===== src/rtl/ysyx_23060184_axi_arbiter.sv =====
// Two-way arbiter for the shared SoC AXI4 master port (IFU fetch vs. LSU).
// A grant is held until the owner's transaction completes (snooped R or B
// handshake), the owner aborts before its address phase, or the watchdog
// expires. Every grant is followed by one RELEASE cycle with both grants low
// so the SoCMem idle/valid registers settle before the next owner is chosen.
module ysyx_23060184_axi_arbiter #(
    parameter int FIXED_PRIO     = 0,
    parameter int TIMEOUT_CYCLES = 1023,
    parameter int CNT_WIDTH      = 16
) (
    input  logic clock,
    input  logic rst_n,
    input  logic ifu_req,
    input  logic lsu_req,
    input  logic lsu_is_write,
    input  logic arvalid,
    input  logic arready,
    input  logic awvalid,
    input  logic awready,
    input  logic rvalid,
    input  logic rready,
    input  logic bvalid,
    input  logic bready,
    output logic ifu_grant,
    output logic lsu_grant,
    output logic bus_sel,
    output logic busy,
    output logic timeout_err,
    output logic last_owner
);

    typedef enum logic [1:0] {
        IDLE      = 2'd0,
        GRANT_IFU = 2'd1,
        GRANT_LSU = 2'd2,
        RELEASE   = 2'd3
    } state_t;

    // Watchdog terminal count; the grant is reclaimed in the cycle it is reached.
    localparam logic [CNT_WIDTH-1:0] WDOG_LAST = CNT_WIDTH'(TIMEOUT_CYCLES - 1);

    state_t               state;
    logic                 is_wr;
    logic                 addr_done;
    logic [CNT_WIDTH-1:0] wdog;

    logic owner_req;
    logic addr_hs;
    logic done_hs;
    logic expire;
    logic abort;
    logic pick_lsu;

    // Decode snooped handshakes against the type of the transaction in flight
    always_comb begin
        owner_req = (state == GRANT_LSU) ? lsu_req : ifu_req;
        addr_hs   = is_wr ? (awvalid & awready) : (arvalid & arready);
        done_hs   = is_wr ? (bvalid & bready) : (rvalid & rready);
        expire    = (wdog == WDOG_LAST);
        // Dropping req is only a legal abort before the address went out.
        abort     = !owner_req && !addr_done;
        if (FIXED_PRIO != 0) begin
            pick_lsu = lsu_req;
        end else begin
            // Round-robin: on a tie the unit that did not own the bus last wins.
            pick_lsu = lsu_req && (!ifu_req || !last_owner);
        end
    end

    // Arbitration FSM with all outputs registered
    always_ff @(posedge clock or negedge rst_n) begin
        if (!rst_n) begin
            state       <= IDLE;
            ifu_grant   <= 1'b0;
            lsu_grant   <= 1'b0;
            bus_sel     <= 1'b0;
            busy        <= 1'b0;
            timeout_err <= 1'b0;
            last_owner  <= 1'b1;
            is_wr       <= 1'b0;
            addr_done   <= 1'b0;
            wdog        <= '0;
        end else begin
            timeout_err <= 1'b0;
            case (state)
                IDLE: begin
                    if (ifu_req || lsu_req) begin
                        wdog      <= '0;
                        addr_done <= 1'b0;
                        busy      <= 1'b1;
                        if (pick_lsu) begin
                            state     <= GRANT_LSU;
                            lsu_grant <= 1'b1;
                            bus_sel   <= 1'b1;
                            is_wr     <= lsu_is_write;
                        end else begin
                            state     <= GRANT_IFU;
                            ifu_grant <= 1'b1;
                            bus_sel   <= 1'b0;
                            is_wr     <= 1'b0;
                        end
                    end
                end
                GRANT_IFU, GRANT_LSU: begin
                    if (done_hs || abort || expire) begin
                        state       <= RELEASE;
                        ifu_grant   <= 1'b0;
                        lsu_grant   <= 1'b0;
                        last_owner  <= (state == GRANT_LSU);
                        // A completion or abort in the expiry cycle wins over the error.
                        timeout_err <= expire && !done_hs && !abort;
                    end else begin
                        wdog <= wdog + 1'b1;
                        if (addr_hs) begin
                            addr_done <= 1'b1;
                        end
                    end
                end
                RELEASE: begin
                    state <= IDLE;
                    busy  <= 1'b0;
                end
                default: begin
                    state <= IDLE;
                end
            endcase
        end
    end

    // Mutual exclusion of the two grants
    a_one_hot_grant: assert property (@(posedge clock) disable iff (!rst_n)
        !(ifu_grant && lsu_grant));

endmodule


===== config.mk =====
export PLATFORM = asap7
export DESIGN_NAME = ysyx_23060184_axi_arbiter
export DESIGN_NICKNAME = d
export VERILOG_FILES = /design/src/rtl/ysyx_23060184_axi_arbiter.sv
export SDC_FILE = /design/constraint.sdc
export NUM_CORES = 1
export LEC_CHECK = 0
export BUFFER_PORTS_ARGS = -buffer_cell BUFx4_ASAP7_75t_R
export CAP_MARGIN = 5
export CORE_MARGIN = 0.5
export CORE_UTILIZATION = 40
export CORNER = TC
export DETAILED_ROUTE_END_ITERATION = 10
export GPL_ROUTABILITY_DRIVEN = 1
export PLACE_DENSITY = 0.65
export SYNTH_ARGS = -nofsm -noshare
export SYNTH_HDL_FRONTEND = slang
export SYNTH_SLANG_ARGS = --single-unit

===== constraint.sdc =====
# times in ps, capacitances in fF
create_clock -name clock -period 270 [get_ports clock]
set_input_delay 54 -clock clock [delete_from_list [all_inputs] [get_ports clock]]
set_output_delay 54 -clock clock [all_outputs]
set_load 0.5 [all_outputs]

---- After elaboration in Yosys (flattened, before gate mapping) ----
Index checks and enable logic that the tools add are counted.
storage, ports and cells
  input bits .............................. 13
  output and inout bits ................... 6
  flip-flop bits (word level) ............. 26
  logic and storage cells ................. 78
operators by class
  bitwise operators ....................... 4
  reductions and logical operators ........ 26
  equality and inequality tests ........... 10
  mux-type cells .......................... 27
  add/sub/neg operators ................... 1
operators with widths
  kind                   number
  $mux 16                2
  $pmux 16 s2            1
  $add 16x1->16 const B  1
  $eq 16x10->1 const B   1
  $mux 1                 16
  $ne 2x2->1 const B     6
  $reduce_and 4->1       3
  $pmux 1 s2             4
  $reduce_and 2->1       4
  $logic_not 1->1        6
  $mux 2                 3
  $pmux 2 s3             1
  $and 1x1->1            4
  $eq 2x2->1 const B     2
  $logic_and 1x1->1      4
  $logic_or 1x1->1       4
  $reduce_bool 2->1      2
  $reduce_and 3->1       1
  $eq 2x1->1 const B     1
  $logic_not 2->1        1
  $reduce_or 2->1        1

---- Logic depth before layout (Yosys ltp) ----
Gate-level depths: netlist of run 1.
  depth in word-level cells ............... 8
  gate-level depth with buffers ........... 8
  mapped depth without buffers ............ 5

---- Worst setup path after synthesis of run 1 ----
OpenSTA, ideal clock, no wires.
  kind .................................... register to register
  start point ............................. reg state[1]
  end point ............................... reg wdog[15]
  period minus slack after synthesis ...... 286.8 ps
  buffers on the path ..................... 3
  path slack .............................. -16.8 ps
  arrival ................................. 278.1 ps
  library setup time ...................... 8.6 ps
  cell stages (with the launch flop) ...... 9
  data required time ...................... 261.4 ps
  cell sequence ........................... DFFASRHQNx1 > BUFx6f > XNOR2x1 > AO221x1 > OR3x1 > BUFx6f > OA21x2 > BUFx6f > AO221x2
between the ends
  longest elaborated chain between the ends .. 8
  elaborated cells between the ends (all ways) .. 14
  classes of those cells .................. eq/ne: 4; mux: 2; reduce/logical: 8
ends and longest elaborated chain
  item                           RTL line  text
  start: declaration             42        state_t state;
  start signal: assignment       73        state <= IDLE;
  start signal: assignment       92        state <= GRANT_LSU;
  start signal: assignment       97        state <= GRANT_IFU;
  $eq 2x2->1                     56, 85
  $mux 1                         56        owner_req = (state == GRANT_LSU) ? lsu_req : ifu_req;
  $logic_not 1->1                61        abort = !owner_req && !addr_done;
  $logic_and 1x1->1              61
  $logic_or 1x1->1 (2 in a row)  105       if (done_hs || abort || expire) begin
  $ne 2x2->1 (no line)           -
  $reduce_and 3->1 (no line)     -
  end signal: assignment         113       wdog <= wdog + 1'b1;
  end: declaration               45        logic [CNT_WIDTH-1:0] wdog;
Several ways; a longest one is shown, not always the timed one.
A chain may end at the register's enable or synchronous reset.

---- Worst setup path after layout of run 1 ----
  start point ............................. reg state[0]
  end point ............................... reg wdog[13]
Same word-level chain as after synthesis.

==> results.ini, run 1 <==
[global_route]
grt_max_degree = 27
grt_pass1_wl_um = 787
grt_pass1_vias = 1799
grt.overflow.total = 0
grt_use_total_pct = 8.07

[timing]
setup_viol = 8
period_share_pct = 102
finalHoldViolCount = 0
worst_pin_slew_ps = 65.7
holdWs_ps = 4.87
grt_setup_unrepaired = yes
skew_ps = 5.90
relSlewSlack_pct = 79.5
period_minus_slack_ps = 275
slew_violations = 0
fin_setup_tns_ps = -14.8
setup_ws_ps = -5.46
fmax_ghz = 3.63

[layout]
syn_to_final_growth_pct = 29.8
fill_cells = 347
top_regs = wdog x16, state x2
largest_reg_flops = 16
fin_nets = 270
largest_register = wdog
n_antenna_cell = 0
drive_gt1_share_pct = 39.1
finalInstanceArea_sq_um = 32.0
fin_cells = 312
fin_util_pct = 54.5

[cts]
cts.sinks = 26
cts_tree = done
clk_pin_slew_ps = 47
cts_inserted_buffers = 3
htree_levels = 1
cts-root-buf = BUFx2
postCtsHoldBufs = 0
clk_path_buf_depth = 2
clk_latency_ps = 52

[worst_setup_path]
critPathBufInv = 1
path_cells = XNOR2x1, AO221x1, OR3x1, BUFx6f, OR3x1, OAI22x1
cpPeakStageDelay_ps = 81
critical_path.top_delay_family = flip-flops
r2r-end = wdog[13]$_DFFE_PN0P_
endpoint_kind = flip-flop
worstPathRequired_ps = 304
cp_common_cell = OR3x1
cp_max_fo = 6
cp_num_cells = 6
reg2reg_from = state[0]$_DFFE_PN0P_
r2r_slack_ps = -5
reg2regPathDepth = 6
start_kind = flip-flop
cp-startpoint = state[0]$_DFFE_PN0P_
cp.arrival_ps = 309
endpoint = wdog[13]$_DFFE_PN0P_
crit_slowest_cell = DFFASRHQNx1
critPathKind = reg2reg

[yosys]
syn_area_per_cell_sq_um = 0.136
yosys_register_bits = 26
synth.yosys.seq_area_share_pct = 40.0
synth_top_area_share_pct = 40.0
yosysWarnings = 1
synthDistinctLibCells = 33
synth.area.top_cells = DFFASRHQNx1 (40%), AO21x1 (5.0%), AND2x2 (4.6%)
synth_common_cells = DFFASRHQNx1 (26), INVx1 (26), AO21x1 (14), AND2x2 (13)
netlist_area_sq_um = 24.7
syn-instance-count = 182
async_flop_share_pct = 100
ys.flop_type = DFFASRHQNx1
yosys.area.top_type = DFFASRHQNx1

[floorplan]
core_sq_um = 58.8
die_area_sq_um = 78.4
rows = 28
die_w_um = 8.85
die_h_um = 8.85
start_util_pct = 42.0
pin_count = 19

[route]
via_per_inst = 6.13
firstDrtPassIters = 3
drc = 0
routedWlPerCell_um = 1.52
via_count = 1911
drt_iter0_markers = 21
wirelength_um = 473
postRouteAntennaNets = 0

[power_and_ir_drop]
ir_drop_mv = 5.30
p_leak_nw = 26.2
power-per-cell-area_nw_per_um2 = 18000
power_uw = 578

[place]
io_buffers = 18
detailed_place_hpwl_um = 363
dp_cells = 302
dpl-instance-area_sq_um = 31.0
gp_congestion = 0.544
post-place-ws_ps = -3.73

[flow_run]
cap_viol_max_count = 0

[min_path]
hp-class = in2async

[run_status]
status = finished, violations left
failed_checks = negative setup slack

==> where the power goes <==
part           internal [mW]  switching [mW]  leakage (nW)  total [mW]
Clock                 0.0240          0.0353         0.443      0.0593
Combinational          0.192           0.178          21.8       0.370
Sequential             0.125          0.0237          4.00       0.149
Total                  0.341           0.237          26.2       0.578
==> final cells by class <==
type / instances / area [sq um] / share of cell area [%]
multi-input combinational: 122 / 12.9 / 40.3
tie: 26 / 1.14 / 3.55
sequential: 26 / 9.86 / 30.8
tap: 56 / 1.63 / 5.10
inverter: 26 / 1.14 / 3.55
clock buffer: 4 / 0.394 / 1.23
timing repair buffer: 52 / 4.96 / 15.5
==> worst min path at each step <==
stage	startpoint	end	slack, ps	depth (start not counted)
final	rst_n	wdog[5]$_DFFE_PN0P_	5	1
after global routing	rst_n	bus_sel$_DFFE_PN0P_	3	1
after CTS	rst_n	is_wr$_DFFE_PN0P_	5	1
after detailed placement	lsu_grant$_DFFE_PN0P_	lsu_grant$_DFFE_PN0P_	57	1
after global placement	busy$_DFFE_PN0P_	busy$_DFFE_PN0P_	57	1
after floorplan	rst_n	last_owner$_DFFE_PN1P_	27	0
==> per-layer routing <==
layer  vias to the layer above  wire length (um)  track usage (%)
M6                           0                 0                0
M1                         757                 -                -
M2                        1051               192             18.9
M5                           0                13             2.90
M3                          83               236             16.4
M7                           -                 0                0
M4                          20                30            0.961
==> layout by cell type, fill, tap and decap left out, types with 2 or more instances in the layout <==
cell type	n
OA31x2	2
OR2x2	7
OA21x2	8
BUFx6f	2
INVx1	26
AND3x1	5
AO221x1	2
AO21x1	14
OAI22x1	2
NAND2x1	4
OA211x2	9
AND4x1	5
DFFASRHQNx1	26
OR4x1	2
NOR2x1	12
AND2x2	12
BUFx4	18
TIEHIx1	26
BUFx3	31
OAI21x1	9
BUFx2	3
AO32x1	3
OR3x1	12
==> repair_timing <==
item,in CTS,in global routing
gates resized for setup,0,2
pin swaps,7,4
setup buffers,3,3
setup endpoints to repair,9,17
==> cell families (layout without fill, tap and decap cells) <==
family / after synthesis / count (layout) / share of synthesized area [%]
AO/OA/AOI/OAI: 55 / 55 / 26.4
XOR/XNOR: 2 / 2 / 1.36
buffers and inverters: 33 / 82 / 7.86
flip-flops: 26 / 26 / 40.0
other: 1 / 26 / 0.177
AND/OR/NAND/NOR: 65 / 65 / 24.3
Power figures use the tool's default switching activity.
==> run 2, diff against run 1 <==
- CELL_PAD_IN_SITES_DETAIL_PLACEMENT: default -> 0
- CELL_PAD_IN_SITES_GLOBAL_PLACEMENT: default -> 1
- PLACE_DENSITY: 0.65 -> 0.76
- SETUP_SLACK_MARGIN: default -> 30.0
==> run 2 against run 1 <==
Compared with the run above:
- the run still ends with negative setup slack unresolved
- die area is the same
- global-route usage is 0.42 points higher
- cell count increased by 5.8%
- via count up 6.9%
- sequential power is essentially flat
- final area up 7.7%
- setup slack got worse by 0.98 ps
- first-iteration DRC count grew 33%
- routed wire length up 8.5%
- critical path depth decreased by 1
==> results.ini, run 2 (synthesis gave the netlist of run 1 again) <==
[worst_setup_path]
cpPeakStageDelay_ps = 69  ; -12 ps
r2r_slack_ps = -6  ; about the same
cp_common_cell = OR4x1
start_kind = flip-flop
critPathKind = reg2reg
cp_max_fo = 5  ; -1
reg2reg_from = wdog[5]$_DFFE_PN0P_
cp.arrival_ps = 312  ; +3 ps
r2r-end = wdog[15]$_DFFE_PN0P_
critPathBufInv = 0  ; -1
endpoint_kind = flip-flop
path_cells = OR4x1, OR4x1, OR3x1, NOR2x1, AO221x2
critical_path.top_delay_family = simple AND/OR/NAND/NOR gates
worstPathRequired_ps = 305  ; +2 ps
crit_slowest_cell = DFFASRHQNx1
reg2regPathDepth = 5  ; -1

[place]
detailed_place_hpwl_um = 371  ; +2.2%
gp_congestion = 0.527  ; -3.2%
io_buffers = 18  ; unchanged

[cts]
cts-root-buf = BUFx2
clk_pin_slew_ps = 42  ; -5 ps
clk_path_buf_depth = 2  ; unchanged
cts_tree = done
cts_inserted_buffers = 3  ; unchanged
htree_levels = 1  ; unchanged
clk_latency_ps = 50  ; -2 ps
cts.sinks = 26  ; unchanged

[timing]
finalHoldViolCount = 0  ; unchanged
relSlewSlack_pct = 77.5  ; -1.9 points
holdWs_ps = 4.95  ; +0.0791 ps
grt_setup_unrepaired = yes
fin_setup_tns_ps = -20.4  ; -5.54 ps
slew_violations = 0  ; unchanged
fmax_ghz = 3.62  ; -0.36%
period_share_pct = 102  ; +0.36 points
skew_ps = 4.46  ; -1.44 ps
period_minus_slack_ps = 276  ; +0.984 ps
worst_pin_slew_ps = 71.9  ; +6.20 ps
setup_ws_ps = -6.44  ; -0.984 ps
setup_viol = 7  ; -1

[route]
dr_wl_m3_um = 256  ; +8.5%
postRouteAntennaNets = 0  ; unchanged
via_per_inst = 6.19  ; +1.1%
m2Wirelength_um = 190  ; -1.0%
wl_m4_um = 53  ; +77%
via_count = 2043  ; +6.9%
firstDrtPassIters = 3  ; unchanged
wirelength_um = 513  ; +8.5%
drt_iter0_markers = 28  ; +33%
drc = 0  ; unchanged
routedWlPerCell_um = 1.55  ; +2.5%

[layout]
drive_gt1_share_pct = 44.9  ; +5.8 points
fill_cells = 334  ; -3.7%
final_common_cell = BUFx3
largest_register = wdog
fin_nets = 289  ; +7.0%
top_regs = wdog x16, state x2
fin_util_pct = 58.6  ; +4.2 points
syn_to_final_growth_pct = 39.7
largest_reg_flops = 16  ; unchanged
mostFrequentLayoutCells = BUFx3 (40), DFFASRHQNx1 (26), TIEHIx1 (26)
n_antenna_cell = 0  ; unchanged

[flow_run]
cap_viol_max_count = 0  ; unchanged

[floorplan]
die_h_um = 8.85  ; unchanged
die_area_sq_um = 78.4  ; unchanged
start_util_pct = 42.0  ; unchanged
core_sq_um = 58.8  ; unchanged
rows = 28  ; unchanged
pin_count = 19  ; unchanged
die_w_um = 8.85  ; unchanged

[global_route]
grt_pass1_vias = 1851  ; +2.9%
grt_max_degree = 27  ; unchanged
grt_pass1_wl_um = 821  ; +4.3%
grt.overflow.total = 0  ; unchanged
grt_use_total_pct = 8.49  ; +0.42 points

[power_and_ir_drop]
ir_drop_mv = 4.82  ; -9.1%
power_uw = 656  ; +14%
power-per-cell-area_nw_per_um2 = 19000  ; +5.4%
p_leak_nw = 30.3  ; +16%

[run_status]
status = finished, violations left
failed_checks = negative setup slack

[min_path]
hp-class = in2async

-- run 2: worst max-delay path by stage --
stage | startpoint | endpoint | slack, ps | cells past startpoint
6_report | wdog[5]$_DFFE_PN0P_ | wdog[15]$_DFFE_PN0P_ | -6 | 5
5_1_grt | wdog[5]$_DFFE_PN0P_ | wdog[15]$_DFFE_PN0P_ | -12 | 5
4_1_cts | state[1]$_DFFE_PN0P_ | wdog[9]$_DFFE_PN0P_ | -7 | 7
3_5_place_dp | state[0]$_DFFE_PN0P_ | wdog[13]$_DFFE_PN0P_ | -4 | 6
3_3_place_gp | state[1]$_DFFE_PN0P_ | wdog[15]$_DFFE_PN0P_ | -2 | 6
2_1_floorplan | state[1]$_DFFE_PN0P_ | wdog[15]$_DFFE_PN0P_ | -15 | 8
-- run 2: what timing repair did --
item / in CTS / in global routing
setup buffers: 12 / 4
hold buffers: 0 / 0
cloned: 1 / 1
setup endpoints to repair: 25 / 25
resized for setup: 13 / 3
pin swaps: 12 / 17
-- run 2: stage by stage --
stage                     area (sq um)  cells  worst slack, ps
after floorplan                   25.9    207            -15.3
after global placement            31.8    309            -2.10
after detailed placement          31.8    309            -4.17
after CTS                         33.9    325            -7.25
after global routing              34.5    330            -12.2
final                             34.5    330            -6.44
-- run 2: worst reg2reg max path, stage by stage, from the launching register on --
cell and delay (ps):
DFFASRHQNx1 69, OR4x1 53, OR4x1 57, OR3x1 41, NOR2x1 11, AO221x2 31
-- run 2: cell type report --
| type | count | area [sq um] | share of cell area (%) |
|---|---|---|---|
| timing repair buffer | 70 | 7.09 | 20.6 |
| clock buffer | 3 | 0.219 | 0.635 |
| multi-input combinational | 123 | 13.4 | 38.8 |
| tie | 26 | 1.14 | 3.30 |
| tap | 56 | 1.63 | 4.74 |
| sequential | 26 | 9.86 | 28.6 |
| inverter | 26 | 1.15 | 3.34 |
-- run 2: where the power goes --
group | switching [mW] | total, mW | internal [mW] | leakage [nW]
registers | 0.0235 | 0.148 | 0.125 | 4.00
clock network | 0.0327 | 0.0444 | 0.0117 | 0.205
logic | 0.207 | 0.463 | 0.256 | 26.1
-- run 2: metal layers --
metal	vias up	part of all wire (%)	GRT usage, %
M1	794	-	-
M2	1125	37	20.0
M3	110	50	17.0
M4	14	10	1.49
M5	0	2.3	2.73
M6	0	0	0
M7	-	0	0
